File: src/rtl/thor_regfile_wr_arbiter_if.sv
// Request/write-back bundle between the result buses, the write arbiter and
// the Thor 2-write/6-read register file.
interface thor_regfile_wr_arbiter_if #(
    parameter int WID  = 64,
    parameter int NREQ = 4
);
    logic [NREQ-1:0]       req_v;
    logic [8*NREQ-1:0]     req_addr;
    logic [WID*NREQ-1:0]   req_data;
    logic [NREQ-1:0]       req_rdy;
    logic                  wr0;
    logic [7:0]            wa0;
    logic [WID-1:0]        i0;
    logic                  wr1;
    logic [7:0]            wa1;
    logic [WID-1:0]        i1;
    logic [31:0]           wr_cnt;

    modport master (
        output req_v, req_addr, req_data,
        input  req_rdy, wr0, wa0, i0, wr1, wa1, i1, wr_cnt
    );

    modport slave (
        input  req_v, req_addr, req_data,
        output req_rdy, wr0, wa0, i0, wr1, wa1, i1, wr_cnt
    );
endinterface

File: src/rtl/thor_regfile_wr_arbiter.sv
// Round-robin scheduler of four write-back requesters onto two register file
// write ports; never issues two same-address writes and drops zero-register writes.
module thor_regfile_wr_arbiter #(
    parameter int WID  = 64,
    parameter int NREQ = 4
) (
    input  logic clk,
    input  logic rst,
    input  logic stall,
    thor_regfile_wr_arbiter_if.slave bus
);
    logic [NREQ-1:0][7:0]     addr;
    logic [NREQ-1:0][WID-1:0] data;

    for (genvar n = 0; n < NREQ; n++) begin : g_unpack
        assign addr[n] = bus.req_addr[8*n +: 8];
        assign data[n] = bus.req_data[WID*n +: WID];
    end

    logic [1:0]      rr_q, rr_d;
    logic            a_v, b_v;
    logic [1:0]      a_idx, b_idx, idx;
    logic [NREQ-1:0] rdy;

    // Port 0 takes the first valid requester in scan order, port 1 the next
    // valid one whose address differs; conflicting requesters wait a cycle.
    always_comb begin
        a_v   = 1'b0;
        b_v   = 1'b0;
        a_idx = '0;
        b_idx = '0;
        idx   = '0;
        rdy   = '0;
        if (!rst && !stall) begin
            for (int k = 0; k < NREQ; k++) begin
                idx = rr_q + 2'(k);
                if (bus.req_v[idx]) begin
                    if (!a_v) begin
                        a_v   = 1'b1;
                        a_idx = idx;
                    end else if (!b_v && addr[idx] != addr[a_idx]) begin
                        b_v   = 1'b1;
                        b_idx = idx;
                    end
                end
            end
            if (a_v) rdy[a_idx] = 1'b1;
            if (b_v) rdy[b_idx] = 1'b1;
        end
    end

    assign bus.req_rdy = rdy;

    always_comb begin
        rr_d = rr_q;
        if (b_v)      rr_d = b_idx + 2'd1;
        else if (a_v) rr_d = a_idx + 2'd1;
    end

    logic           wr0_q, wr0_d, wr1_q, wr1_d;
    logic [7:0]     wa0_q, wa0_d, wa1_q, wa1_d;
    logic [WID-1:0] i0_q, i0_d, i1_q, i1_d;
    logic [31:0]    cnt_q, cnt_d;

    // Zero registers (low six address bits clear in any bank) consume a slot
    // but never raise a strobe.
    always_comb begin
        wr0_d = a_v && (addr[a_idx][5:0] != 6'd0);
        wr1_d = b_v && (addr[b_idx][5:0] != 6'd0);
        wa0_d = a_v ? addr[a_idx] : wa0_q;
        i0_d  = a_v ? data[a_idx] : i0_q;
        wa1_d = b_v ? addr[b_idx] : wa1_q;
        i1_d  = b_v ? data[b_idx] : i1_q;
        cnt_d = cnt_q + 32'(wr0_q) + 32'(wr1_q);
    end

    always_ff @(posedge clk) begin
        if (rst) begin
            rr_q  <= '0;
            wr0_q <= 1'b0;
            wr1_q <= 1'b0;
            wa0_q <= '0;
            wa1_q <= '0;
            i0_q  <= '0;
            i1_q  <= '0;
            cnt_q <= '0;
        end else begin
            rr_q  <= rr_d;
            wr0_q <= wr0_d;
            wr1_q <= wr1_d;
            wa0_q <= wa0_d;
            wa1_q <= wa1_d;
            i0_q  <= i0_d;
            i1_q  <= i1_d;
            cnt_q <= cnt_d;
        end
    end

    assign bus.wr0    = wr0_q;
    assign bus.wa0    = wa0_q;
    assign bus.i0     = i0_q;
    assign bus.wr1    = wr1_q;
    assign bus.wa1    = wa1_q;
    assign bus.i1     = i1_q;
    assign bus.wr_cnt = cnt_q;
endmodule

File: src/flat_wrapper.sv
// flat-port wrapper written by rule: the top's interface ports become plain ports
module thor_regfile_wr_arbiter_flat 
#(
    parameter int WID  = 64,
    parameter int NREQ = 4
)
  (clk, rst, stall, bus_req_v, bus_req_addr, bus_req_data, bus_req_rdy, bus_wr0, bus_wa0, bus_i0, bus_wr1, bus_wa1, bus_i1, bus_wr_cnt);
  thor_regfile_wr_arbiter_if #(.WID(WID), .NREQ(NREQ)) bus_i ();
  input  logic clk;
  input  logic rst;
  input  logic stall;
  input wire logic [$bits(bus_i.req_v)-1:0] bus_req_v;
  input wire logic [$bits(bus_i.req_addr)-1:0] bus_req_addr;
  input wire logic [$bits(bus_i.req_data)-1:0] bus_req_data;
  output wire logic [$bits(bus_i.req_rdy)-1:0] bus_req_rdy;
  output wire logic [$bits(bus_i.wr0)-1:0] bus_wr0;
  output wire logic [$bits(bus_i.wa0)-1:0] bus_wa0;
  output wire logic [$bits(bus_i.i0)-1:0] bus_i0;
  output wire logic [$bits(bus_i.wr1)-1:0] bus_wr1;
  output wire logic [$bits(bus_i.wa1)-1:0] bus_wa1;
  output wire logic [$bits(bus_i.i1)-1:0] bus_i1;
  output wire logic [$bits(bus_i.wr_cnt)-1:0] bus_wr_cnt;
  assign bus_i.req_v = bus_req_v;
  assign bus_i.req_addr = bus_req_addr;
  assign bus_i.req_data = bus_req_data;
  assign bus_req_rdy = bus_i.req_rdy;
  assign bus_wr0 = bus_i.wr0;
  assign bus_wa0 = bus_i.wa0;
  assign bus_i0 = bus_i.i0;
  assign bus_wr1 = bus_i.wr1;
  assign bus_wa1 = bus_i.wa1;
  assign bus_i1 = bus_i.i1;
  assign bus_wr_cnt = bus_i.wr_cnt;
  thor_regfile_wr_arbiter #(.WID(WID), .NREQ(NREQ)) u_core (.clk(clk), .rst(rst), .stall(stall), .bus(bus_i));
endmodule
File: config.mk
export PLATFORM = asap7
export DESIGN_NAME = thor_regfile_wr_arbiter_flat
export DESIGN_NICKNAME = d
export VERILOG_FILES = /design/src/rtl/thor_regfile_wr_arbiter_if.sv /design/src/rtl/thor_regfile_wr_arbiter.sv /design/src/flat_wrapper.sv
export SDC_FILE = /design/constraint.sdc
export NUM_CORES = 1
export LEC_CHECK = 0
export BUFFER_PORTS_ARGS = -buffer_cell BUFx2_ASAP7_75t_R
export CORE_MARGIN = 1
export CORE_UTILIZATION = 50
export CORNER = TC
export DETAILED_ROUTE_END_ITERATION = 12
export PLACE_DENSITY = 0.8
export SETUP_SLACK_MARGIN = 20.0
export SYNTH_ARGS = -nofsm -noshare
export SYNTH_HDL_FRONTEND = slang
export SYNTH_SLANG_ARGS = --single-unit
File: constraint.sdc
# times in ps, capacitances in fF
create_clock -name clk -period 630 [get_ports clk]
set_clock_uncertainty 15 [all_clocks]
set_input_delay 63 -clock clk [delete_from_list [all_inputs] [get_ports clk]]
set_output_delay 63 -clock clk [all_outputs]
set_load 0.5 [all_outputs]
-- Word-level counts from Yosys, hierarchy flattened
Cells that the tools add are included.
- register bits after elaboration: 180
- input port bits: 295
- output and inout bits: 182
- word-level logic and storage cells: 129
- add/sub/neg operators: 7
- order comparisons: 13
- equality and inequality tests: 3
- multiplexer cells: 83
- bitwise logic cells: 1
- reductions and logical operators: 14
- operators with widths (operator ; count):
    $bmux 64 s2 ; 2
    $bmux 8 s2 ; 8
    $mux 64 ; 2
    $add 32x1->32 ; 2
    $mux 8 ; 8
    $mux 2 ; 25
    $lt 2x3->1 const B ; 11
    $mux 1 ; 28
    $ne 8x8->1 ; 3
    $mux 4 ; 4
    $reduce_bool 6->1 ; 2
    $bmux 1 s2 ; 4
    $logic_and 1x1->1 ; 7
    $add 2x1->2 const B ; 3
    $add 2x2->2 const B ; 2
    $demux 1 s2 ; 2
    $ge 2x1->1 const B ; 2
    $logic_not 1->1 ; 4
    $or 4x4->4 ; 1
    $reduce_bool 2->1 ; 1

-- Depth between registers and ports, before layout
Gate-level depths: netlist of the first run.
- depth in word-level cells: 30
- mapped depth: 19
- depth with buffers taken out: 15

-- Worst setup path before layout of the first run
Ideal clock, no wire load.
- kind: flip-flop to flip-flop
- start point: register u_core.wr1_q, in the netlist u_core.bus.wr1
- end point: register u_core.cnt_q[31], in the netlist u_core.bus.wr_cnt[31]
- setup time: 17.3 ps
- arrival time: 666.6 ps
- required time: 597.7 ps
- slack: -69.0 ps
- stages on the path, launching flop included: 16
- path buffers: 0
- period minus slack after synthesis: 699.0 ps
- cell sequence: DFFHQNx1 -> INVx1 -> FAx1 -> OR5x1 -> OR5x1 -> OR3x1 -> OR3x1 -> OR4x1 -> OR2x2 -> OR3x1 -> OR4x1 -> OR4x1 -> OR3x1 -> OR4x1 -> XNOR2x1 -> AND2x2
- longest elaborated chain between the ends: 1
- ends and longest elaborated chain (item ; line ; source):
    start: declaration ; thor_regfile_wr_arbiter.sv:60 ; logic wr0_q, wr0_d, wr1_q, wr1_d;
    start signal: assignment ; thor_regfile_wr_arbiter.sv:90 ; wr1_q <= wr1_d;
    $add 32x1->32 ; thor_regfile_wr_arbiter.sv:74 ; cnt_d = cnt_q + 32'(wr0_q) + 32'(wr1_q);
    end signal: assignment ; thor_regfile_wr_arbiter.sv:95 ; cnt_q <= cnt_d;
    end: declaration ; thor_regfile_wr_arbiter.sv:63 ; logic [31:0] cnt_q, cnt_d;
Every way passes these cells.
A chain may end at the register's enable or synchronous reset.

-- Worst setup path after layout of the first run
- start point: register u_core.rr_q[0]
- end point: output bus_req_rdy[0]
- longest elaborated chain between the ends: 30
- elaborated cells between the ends (all ways): 86
- those cells by class: 3 x add/sub; 4 x order compare; 3 x eq/ne; 69 x mux; 1 x bitwise; 6 x reduce/logical
- ends and longest elaborated chain (item ; line ; source):
    start: declaration ; thor_regfile_wr_arbiter.sv:20 ; logic [1:0] rr_q, rr_d;
    start signal: assignment ; thor_regfile_wr_arbiter.sv:88 ; rr_q <= rr_d;
    $bmux 1 s2 ; thor_regfile_wr_arbiter.sv:37 ; if (bus.req_v[idx]) begin
    $mux 1 (not written as such) ; thor_regfile_wr_arbiter.sv:37 ;
    $mux 2 ; thor_regfile_wr_arbiter.sv:37 ;
    $mux 2 ; thor_regfile_wr_arbiter.sv:34 ; if (!rst && !stall) begin
    $bmux 8 s2 ; thor_regfile_wr_arbiter.sv:41 ; end else if (!b_v && addr[idx] != addr[a_idx]) begin
    $mux 8 (not written as such) ; thor_regfile_wr_arbiter.sv:41 ;
    $ne 8x8->1 ; thor_regfile_wr_arbiter.sv:41 ;
    $mux 1 ; thor_regfile_wr_arbiter.sv:41 ;
    (+14 left out) ; -- ;
    $mux 2 ; thor_regfile_wr_arbiter.sv:34 ;
    $lt 2x3->1 (not written as such) / $ge 2x1->1 (equally long branches) ; thor_regfile_wr_arbiter.sv:48 ; if (b_v) rdy[b_idx] = 1'b1;
    $logic_and 1x1->1 (not written as such) ; thor_regfile_wr_arbiter.sv:48 ;
    $mux 1 (not written as such) ; thor_regfile_wr_arbiter.sv:48 ;
    $demux 1 s2 ; thor_regfile_wr_arbiter.sv:48 ;
    $or 4x4->4 (no line) ; -- ;
    $mux 4 (*) ; thor_regfile_wr_arbiter.sv:48 ;
    $mux 4 (*) ; thor_regfile_wr_arbiter.sv:34 ;
    end: declaration ; flat_wrapper.sv:15 ; output wire logic [$bits(bus_i.req_rdy)-1:0] bus_req_rdy;
Mark *: on every way between the ends. The rest lies on a longest branch, timed or not. The select of a mux whose other input is x is not followed.

==> results of run 1 <==
[power by group through the flow]
stage	Clock, mW	Combinational (mW)	Sequential [mW]
floorplan	0	0.882	0.478
global placement	0	1.10	0.485
detailed placement	0	1.11	0.486
CTS	0.384	1.25	0.475
global route	0.394	1.39	0.478
finish	0.382	1.36	0.475
[placed cells by master (no fill, tap or decap), types with 77 or more instances in the layout]
cell and n:
AND2x2 175, AND3x1 154, AO21x1 269, AOI211x1 77
BUFx2 472, BUFx3 79, DFFHQNx1 179, INVx1 210
NAND2x1 78, NOR2x1 82, OA211x2 124, OAI21x1 93
OR3x1 178
[through the flow]
step | instance area (µm²) | total power [mW] | setup TNS (ps) | cells | setup WS, ps
3_3_place_gp | 270 | 1.59 | 0 | 2637 | 8.30
3_5_place_dp | 270 | 1.60 | 0 | 2637 | 2.70
5_1_grt | 296 | 2.27 | -2088 | 2760 | -72.4
6_report | 296 | 2.22 | -1353 | 2760 | -58.2
2_1_floorplan | 236 | 1.36 | -125 | 2121 | -47.3
4_1_cts | 289 | 2.11 | -185 | 2727 | -49.9
[cell families after synthesis]
logic type                 share of synthesized area
and+or+nand+nor                                0.293
AOI/OAI and AO/OA                              0.363
buffers and inverters                          0.103
DFF                                            0.224
xor gates and xnor gates                      0.0151
adders and majority gates                    0.00199
[layout make-up]
cell class                      count  share of cell area
Multi-Input combinational cell   1525               0.541
Clock buffer                       20              0.0205
Timing Repair Buffer              649               0.205
Sequential cell                   180               0.178
Clock inverter                     12             0.00779
Inverter                          216              0.0324
Tap cell                          158              0.0156
[registers in the layout, summed over array words and instances (netlist names)]
name / flops
u_core.bus.i0: 64
u_core.bus.i1: 64
u_core.bus.wa0: 8
u_core.bus.wa1: 8
u_core.bus.wr0: 1
u_core.bus.wr1: 1
u_core.bus.wr_cnt: 32
u_core.rr_q: 2
[worst max-delay path: stages, from the launching register on]
cell	delay, ps
DFFHQNx2	73
BUFx6f	27
NAND2x2	10
AO32x2	44
BUFx12f	26
BUFx6f	18
NAND2x1	7
OA211x2	40
OA21x2	25
OR5x1	52
OA22x2	31
BUFx3	20
AOI211x1	24
BUFx3	26
OAI22x1	17
AO33x2	46
AND2x2	22
BUFx3	17
[final timing paths]
path	startpoint	to	depth (start not counted)	slack [ps]
hold reg to reg	u_core.bus.wa0[7]	u_core.bus.wa0[7]	2	47
setup / recovery	u_core.rr_q[0]	bus_req_rdy[0]	17	-58
hold / removal	bus_req_data[34]	u_core.bus.i1[34]	4	5
setup reg to reg	u_core.rr_q[0]	u_core.bus.wr1	20	-35
[routing by layer]
layer,vias up,share of wire
M1,8419,-
M2,12300,0.30
M3,2674,0.47
M4,422,0.18
M5,4,0.050
M6,2,0
M7,-,0.00071
[timing repair]
action | in CTS | in global routing
endpoints found under the setup margin | 76 | 80
resized for setup | 101 | 53
cloned | 15 | 11
pin swaps | 30 | 93
endpoints found under the hold margin | 0 | 0
setup buffers | 43 | 22
==> out/results.tsv, run 1 <==
metric	value	unit
grt_setup_unrepaired	yes	
start_kind	register	
p_per_area	7500	nW/µm²
period_minus_slack	688	ps
grt_max_degree	117	
drv_cap	0	
use_m4	0.0705	
final_nets	2885	
drtIter0Drc	528	
placeableCoreArea	461	µm²
start_util	0.510	
synth_seq_cells	180	
synthTopCellsByCount	AO21x1, INVx1, BUFx2	
vias	23800	
ys_seq_area_frac	0.224	
wl_m3	3.95	mm
ys_types	36	
dieWidth	23.7	µm
worstSetupPathType	reg -> out	
dieArea	560	µm²
netSwitchingPower	0.884	mW
hold_viol	0	
switching_share	0.399	
clk_latency	84	ps
seqCellArea	52.5	µm²
first_pass_iters	4	
synth.cell_area	235	µm²
wl_m2	2.56	mm
grt_pass1_vias	21100	
crit_arrival	610	ps
peakVddDrop	4.49	mV
comb_power_share	0.613	
wl_m4	1.48	mm
cts_tree	built	
cp_max_fo	5	
slew_headroom	0.0939	
cts_sinks	180	
min_period_over_period	1.09	
grt_util_all_layers	0.170	
portBuffers	476	
gr-usage-m3	0.340	
wl_per_cell	3.05	µm
syn_to_final_growth	25.9	%
post-route-util	0.642	
fillers	2389	
gr-usage-m2	0.367	
rows	79	
post-dp-hpwl	5.67	mm
ys.flop_type	DFFHQNx1	
worst_slew_pin_slew	290	ps
p_clk_frac	0.172	
async_reset_ff_frac	0	
synth_largest_area_cell	DFFHQNx1	
syn_avg_cell_area	0.111	µm²
slew_violations	0	
hp-class	in -> reg	
grt_first_pass_wirelength	12.0	mm
gp_congestion	0.619	
fp.dieH	23.7	µm
htree_levels	4	
drt.antenna.violating_nets	0	
violations	negative setup slack	
synthCells	2121	
setup_viol	73	
io_pins	477	
drive_gt1_frac	0.426	
critPathCaptureType	output port	
cts-buffers-inserted	17	
multi_input_area	160	µm²
cts_buffer_depth	2	
cellLeakagePower	285	nW
syn_nets	2417	
gr-total-overflow	0	
cts_root_buf	BUFx8	
vias_per_cell	8.64	
power_frac_seq	0.215	
synth_area_leaders	DFFHQNx1, AO21x1, AND2x2	
busiest_layer	M2	
intPower	1.33	mW
fmax	1450	MHz
synth.most_common_cell	AO21x1	
clkTransAtPathRegs	16	ps
hold_ws	4.92	ps
diodes	0	
cts_hold_buffers	0	
wirelength	8.41	mm
setup_ws	-58.2	ps
drc	0	
status	finished with violations	
ys_warn_count	1	
synth.top_cell.area_share	0.224	
required	552	ps
Note: power is estimated with default switching activity, not from simulation.
==> run 2, diff against run 1 <==
--- a/config.mk
+++ b/config.mk
@@ -7,10 +7,11 @@
 export LEC_CHECK = 0
 export BUFFER_PORTS_ARGS = -buffer_cell BUFx2_ASAP7_75t_R
 export CORE_MARGIN = 1
-export CORE_UTILIZATION = 50
+export CORE_UTILIZATION = 51
 export CORNER = TC
+export CTS_BUF_LIST = BUFx4_ASAP7_75t_R
 export DETAILED_ROUTE_END_ITERATION = 12
-export PLACE_DENSITY = 0.8
+export PLACE_DENSITY = 0.81
 export SETUP_SLACK_MARGIN = 20.0
 export SYNTH_ARGS = -nofsm -noshare
 export SYNTH_HDL_FRONTEND = slang
==> run 2 against run 1 <==
  * The flow still finishes with violations (negative setup slack)
  * First-iteration DRC count grew 20%
  * Die area down 1.8%
  * Final cell count is 6.2% higher
  * Total power fell by 12%
  * Clock-buffer cell count fell by 2
  * Critical endpoint is now u_core.bus.i1[58]
  * Register-to-register slack worse by 13 ps
==> out/results.tsv, run 2 (synthesis gave the netlist of run 1 again) <==
metric	value	unit
wl_m4	1.45	mm
cts_buffer_depth	2	
worstSetupPathType	reg -> reg	
portBuffers	476	
syn_to_final_growth	27.4	%
required	682	ps
grt_max_degree	119	
slew_violations	0	
hold_viol	0	
hp-class	in -> reg	
mostFrequentLayoutCells	BUFx2, AO21x1, INVx1, DFFHQNx1, OR3x1	
gp_congestion	0.620	
setup_viol	75	
clkTransAtPathRegs	35	ps
tns	-2646	ps
r2r-start	u_core.rr_q[0]	
max_stage_delay	74	ps
status	finished with violations	
htree_levels	4	
final_common_cell	BUFx2	
clk_latency	84	ps
placeableCoreArea	456	µm²
wl_per_cell	2.91	µm
peakVddDrop	2.75	mV
wirelength	8.54	mm
drt.antenna.violating_nets	0	
critPathCaptureType	register	
crit-reg2reg-capture	u_core.bus.i1[58]	
min_period_over_period	1.08	
gr-total-overflow	0	
rows	79	
io_pins	477	
slew_headroom	0.0370	
design_area	299	µm²
drv_cap	0	
cts_sinks	180	
fp.dieH	23.5	µm
start_kind	register	
first_pass_iters	4	
worstHoldPathCells	5	
crit_arrival	730	ps
fmax	1480	MHz
holdCritStartpoint	bus_req_data[100]	
setup_ws	-47.6	ps
grt_first_pass_wirelength	12.4	mm
cts_root_buf	BUFx4	
drtIter0Drc	632	
critPathMostFrequentCell	BUFx6f	
final_nets	3055	
cp_cell_sequence	BUFx6f, AND2x2, OR3x2, BUFx6f, OA211x2, NAND3x1, AND4x1, OR5x1, OA22x2, AOI211x1, OA22x2, BUFx3, BUFx6f, BUFx6f, NAND2x2, BUFx6f, BUFx16f, AOI211x1, AO21x1, OAI21x1	
grt_pass1_vias	21800	
vias	24400	
drive_gt1_frac	0.461	
wl_m2	2.57	mm
post-dp-hpwl	5.61	mm
diodes	0	
cp_max_fo	11	
worst_slew_pin_slew	308	ps
dieArea	550	µm²
cellLeakagePower	279	nW
vias_per_cell	8.31	
grt_setup_unrepaired	yes	
ff2ff_path_depth	20	
cts_tree	built	
p_per_area	6530	nW/µm²
post_dp_cell_area	269	µm²
crit_slowest_cell	DFFHQNx2	
start_util	0.515	
min_to	u_core.bus.i1[36]	
violations	negative setup slack	
wl_m3	4.06	mm
cts-buffers-inserted	17	
drc	0	
grt_util_all_layers	0.177	
dieWidth	23.5	µm
period_minus_slack	678	ps
ff2ff_setup_slack	-48	ps
## run 2: cell types whose count changed in the layout (fill, tap and decap cells not counted), moves of 4 or more
cell     before  now
BUFx2       472  665
AND2x2      175  171
BUFx3        79   84
AND2x4        8   12
BUFx4f        6    2
BUFx4         5   19
BUFx16f      23    6
BUFx12f      28   11
## run 2: how the worst max path moves through the flow
| stage | startpoint | to | slack [ps] | depth (start not counted) |
|---|---|---|---|---|
| floorplan | u_core.bus.wr_cnt[0] | u_core.bus.wr_cnt[31] | -47 | 15 |
| global placement | u_core.rr_q[0] | u_core.bus.wa1[1] | -0.7 | 15 |
| detailed placement | u_core.rr_q[0] | u_core.bus.wr1 | -7 | 16 |
| CTS | u_core.rr_q[0] | bus_req_rdy[1] | -43 | 14 |
| global route | u_core.rr_q[0] | bus_req_rdy[1] | -67 | 14 |
| finish | u_core.rr_q[0] | u_core.bus.i1[58] | -48 | 20 |
## run 2: cell type report
cell class | count | area [µm²]
Clock buffer | 18 | 1.84
Clock inverter | 14 | 1.88
Fill cell | 2185 | 157
Inverter | 216 | 9.52
Multi-Input combinational cell | 1524 | 160
Sequential cell | 180 | 52.5
Tap cell | 158 | 4.61
Timing Repair Buffer | 820 | 68.9
## run 2: layer usage
layer  vias up  global-route usage  part of all wire
M1        8760                   -                 -
M2       12600               0.390              0.30
M3        2626               0.354              0.48
M4         418              0.0602              0.17
M5           0              0.0620             0.053
M6           0                   0                 0
M7           -                   0                 0
## run 2: report_power, final
| group | switching [mW] | internal (mW) |
|---|---|---|
| clock network | 0.135 | 0.0629 |
| logic | 0.665 | 0.619 |
| registers | 0.0368 | 0.434 |
## run 2: repair_timing
action,in CTS,in global routing
setup buffers,33,15
hold buffers,176,16
gates resized for setup,80,19
pin swaps,66,38
endpoints found under the hold margin,65,14
gates cloned,25,0
endpoints found under the setup margin,75,79
## run 2: metrics by stage
| step | setup WS, ps | hold slack, ps | instances | total power, mW | util |
|---|---|---|---|---|---|
| floorplan | -47.3 | 45.1 | 2121 | 1.36 | - |
| global placement | -0.672 | 47.5 | 2633 | 1.58 | 0.589 |
| detailed placement | -6.88 | 47.1 | 2633 | 1.59 | 0.589 |
| CTS | -43.0 | 0.00831 | 2899 | 1.91 | 0.648 |
| global route | -67.0 | 0.873 | 2930 | 2.00 | 0.656 |
| finish | -47.6 | 8.28 | 2930 | 1.95 | 0.656 |
## run 2: critical path, delay by kind of cell (launching register included)
family	cells	cell delay, ps
AND/OR/NAND/NOR	6	177
flip-flops	1	74
buffers and inverters	7	173
AO/OA/AOI/OAI	7	209
==> run 3, diff against run 2 <==
--- a/config.mk
+++ b/config.mk
@@ -6,7 +6,7 @@
 export NUM_CORES = 1
 export LEC_CHECK = 0
 export BUFFER_PORTS_ARGS = -buffer_cell BUFx2_ASAP7_75t_R
-export CORE_MARGIN = 1
+export CORE_MARGIN = 1.2
 export CORE_UTILIZATION = 51
 export CORNER = TC
 export CTS_BUF_LIST = BUFx4_ASAP7_75t_R
==> run 3 against run 2 <==
  * The flow still finishes with violations (negative setup slack)
  * Sequential share of layout area shrank 0.088 points
  * Total power grew 1.8%
  * Global-route usage shrank 0.95 points
  * Via count grew 0.93%
  * Non-clock buffer count shrank 9
  * Combinational power grew 3%
  * First-iteration DRC count shrank 1.7%
  * Critical endpoint is now bus_req_rdy[0]
==> out/results.tsv, run 3 (synthesis gave the netlist of run 1 again) <==
metric	value	unit
status	finished with violations	
violations	negative setup slack	
post-dp-hpwl	5.70	mm
crit_family	simple AND/OR/NAND/NOR gates	
wl_m3	4.15	mm
critPathMostFrequentCell	BUFx6f	
grt_pass1_vias	21400	
grt_setup_unrepaired	yes	
dp.cells	2620	
worst_slew_pin_slew	307	ps
cp_max_fo	11	
wirelength	8.74	mm
cts-buffers-inserted	17	
worstSetupPathType	reg -> out	
p_per_area	6620	nW/µm²
holdCritStartpoint	bus_req_data[237]	
drv_cap	0	
final_nets	3046	
cp_cell_sequence	BUFx3, NAND2x2, AO32x2, BUFx6f, BUFx6f, NOR2x1, OR4x1, AND4x1, OR5x1, OA22x2, AO211x2, AND3x4, BUFx6f, AO33x2, AND2x2, BUFx3	
vias_per_cell	8.42	
fillers	2232	
crit-reg2reg-capture	u_core.bus.i1[39]	
placeableCoreArea	450	µm²
mostFrequentLayoutCells	BUFx2, AO21x1, INVx1, DFFHQNx1, OR3x1	
drtIter0Drc	621	
setup_ws	-54.4	ps
drive_gt1_frac	0.459	
hold_ws	5.52	ps
cts_buffer_depth	2	
cp_num_buf_inv	5	
htree_levels	4	
io_pins	477	
clk_latency	85	ps
grt_first_pass_wirelength	12.0	mm
gr-total-overflow	0	
period_minus_slack	684	ps
drc	0	
cts_sinks	180	
vias	24600	
setup_viol	66	
required	552	ps
fp.dieH	23.9	µm
fmax	1460	MHz
drt.antenna.violating_nets	0	
rows	78	
worstHoldPathCells	4	
ff2ff_setup_slack	-30	ps
min_to	u_core.bus.i1[45]	
min_period_over_period	1.09	
crit_slowest_cell	DFFHQNx2	
cts_root_buf	BUFx4	
gp_congestion	0.627	
cellLeakagePower	283	nW
ff2ff_path_depth	19	
wl_per_cell	3.00	µm
grt_util_all_layers	0.168	
dieArea	569	µm²
start_kind	register	
max_stage_delay	71	ps
cts_tree	built	
peakVddDrop	2.74	mV
dieWidth	23.9	µm
finalNonFillerCells	2919	
start_util	0.521	
first_pass_iters	4	
crit_arrival	606	ps
syn_to_final_growth	28.0	%
slew_violations	0	
wl_m4	1.52	mm
final_common_cell	BUFx2	
hold_viol	0	
hp-class	in -> reg	
wl_m2	2.58	mm
clkTransAtPathRegs	31	ps
critPathCaptureType	output port	
diodes	0	
r2r-start	u_core.rr_q[0]	
slew_headroom	0.0400	
grt_max_degree	142	
portBuffers	476	
## run 3: repair_timing
action	CTS	global route
gates resized for setup	70	65
hold buffers	108	73
setup buffers	20	36
hold endpoints to repair	54	47
gates cloned	16	13
setup endpoints to repair	74	75
pin swaps	19	60
## run 3: worst max path at each step
stage	endpoint	start	cells past startpoint	slack [ps]
floorplan	u_core.bus.wr_cnt[31]	u_core.bus.wr_cnt[0]	15	-47
global placement	u_core.bus.i1[10]	u_core.rr_q[1]	16	10
detailed placement	u_core.bus.i1[15]	u_core.rr_q[1]	16	4
CTS	bus_req_rdy[0]	u_core.rr_q[0]	16	-43
global route	bus_req_rdy[0]	u_core.rr_q[0]	16	-68
finish	bus_req_rdy[0]	u_core.rr_q[0]	16	-54
## run 3: worst min-delay path, delay by kind of cell
family	cells	cell delay, ps
AOI/OAI and AO/OA	3	41
buffers and inverters	1	18
## run 3: through the flow
stage               cell area (µm²)  utilization  worst slack [ps]  TNS (ps)  power (mW)
detailed placement              269        0.596              4.23         0        1.60
finish                          301        0.667             -54.4      -750        1.99
global placement                269        0.596              10.4         0        1.59
global route                    301        0.667             -68.3     -1150        2.03
CTS                             287        0.638             -42.5      -143        1.88
floorplan                       236            -             -47.3      -125        1.36
## run 3: final cells by class
cell class	instances	area, µm²	share of cell area
multi-input combinational	1524	160	0.531
clock buffer	20	2.04	0.00679
timing repair buffer	811	70.9	0.236
tap	156	4.55	0.0151
sequential	180	52.5	0.175
inverter	216	9.58	0.0319
clock inverter	12	1.43	0.00475
## run 3: where the power goes
part / switching [mW] / internal, mW / leakage (nW)
Combinational: 0.675 / 0.645 / 239
Clock: 0.132 / 0.0658 / 3.52
Sequential: 0.0368 / 0.434 / 40.4
Total: 0.844 / 1.14 / 283
## run 3: layer usage
metal	part of all wire	track usage	vias to the layer above
M5	0.055	0.0516	4
M4	0.17	0.0663	475
M7	0	0	-
M1	-	-	8740
M6	0.00023	0	0
M3	0.47	0.342	2774
M2	0.30	0.357	12600
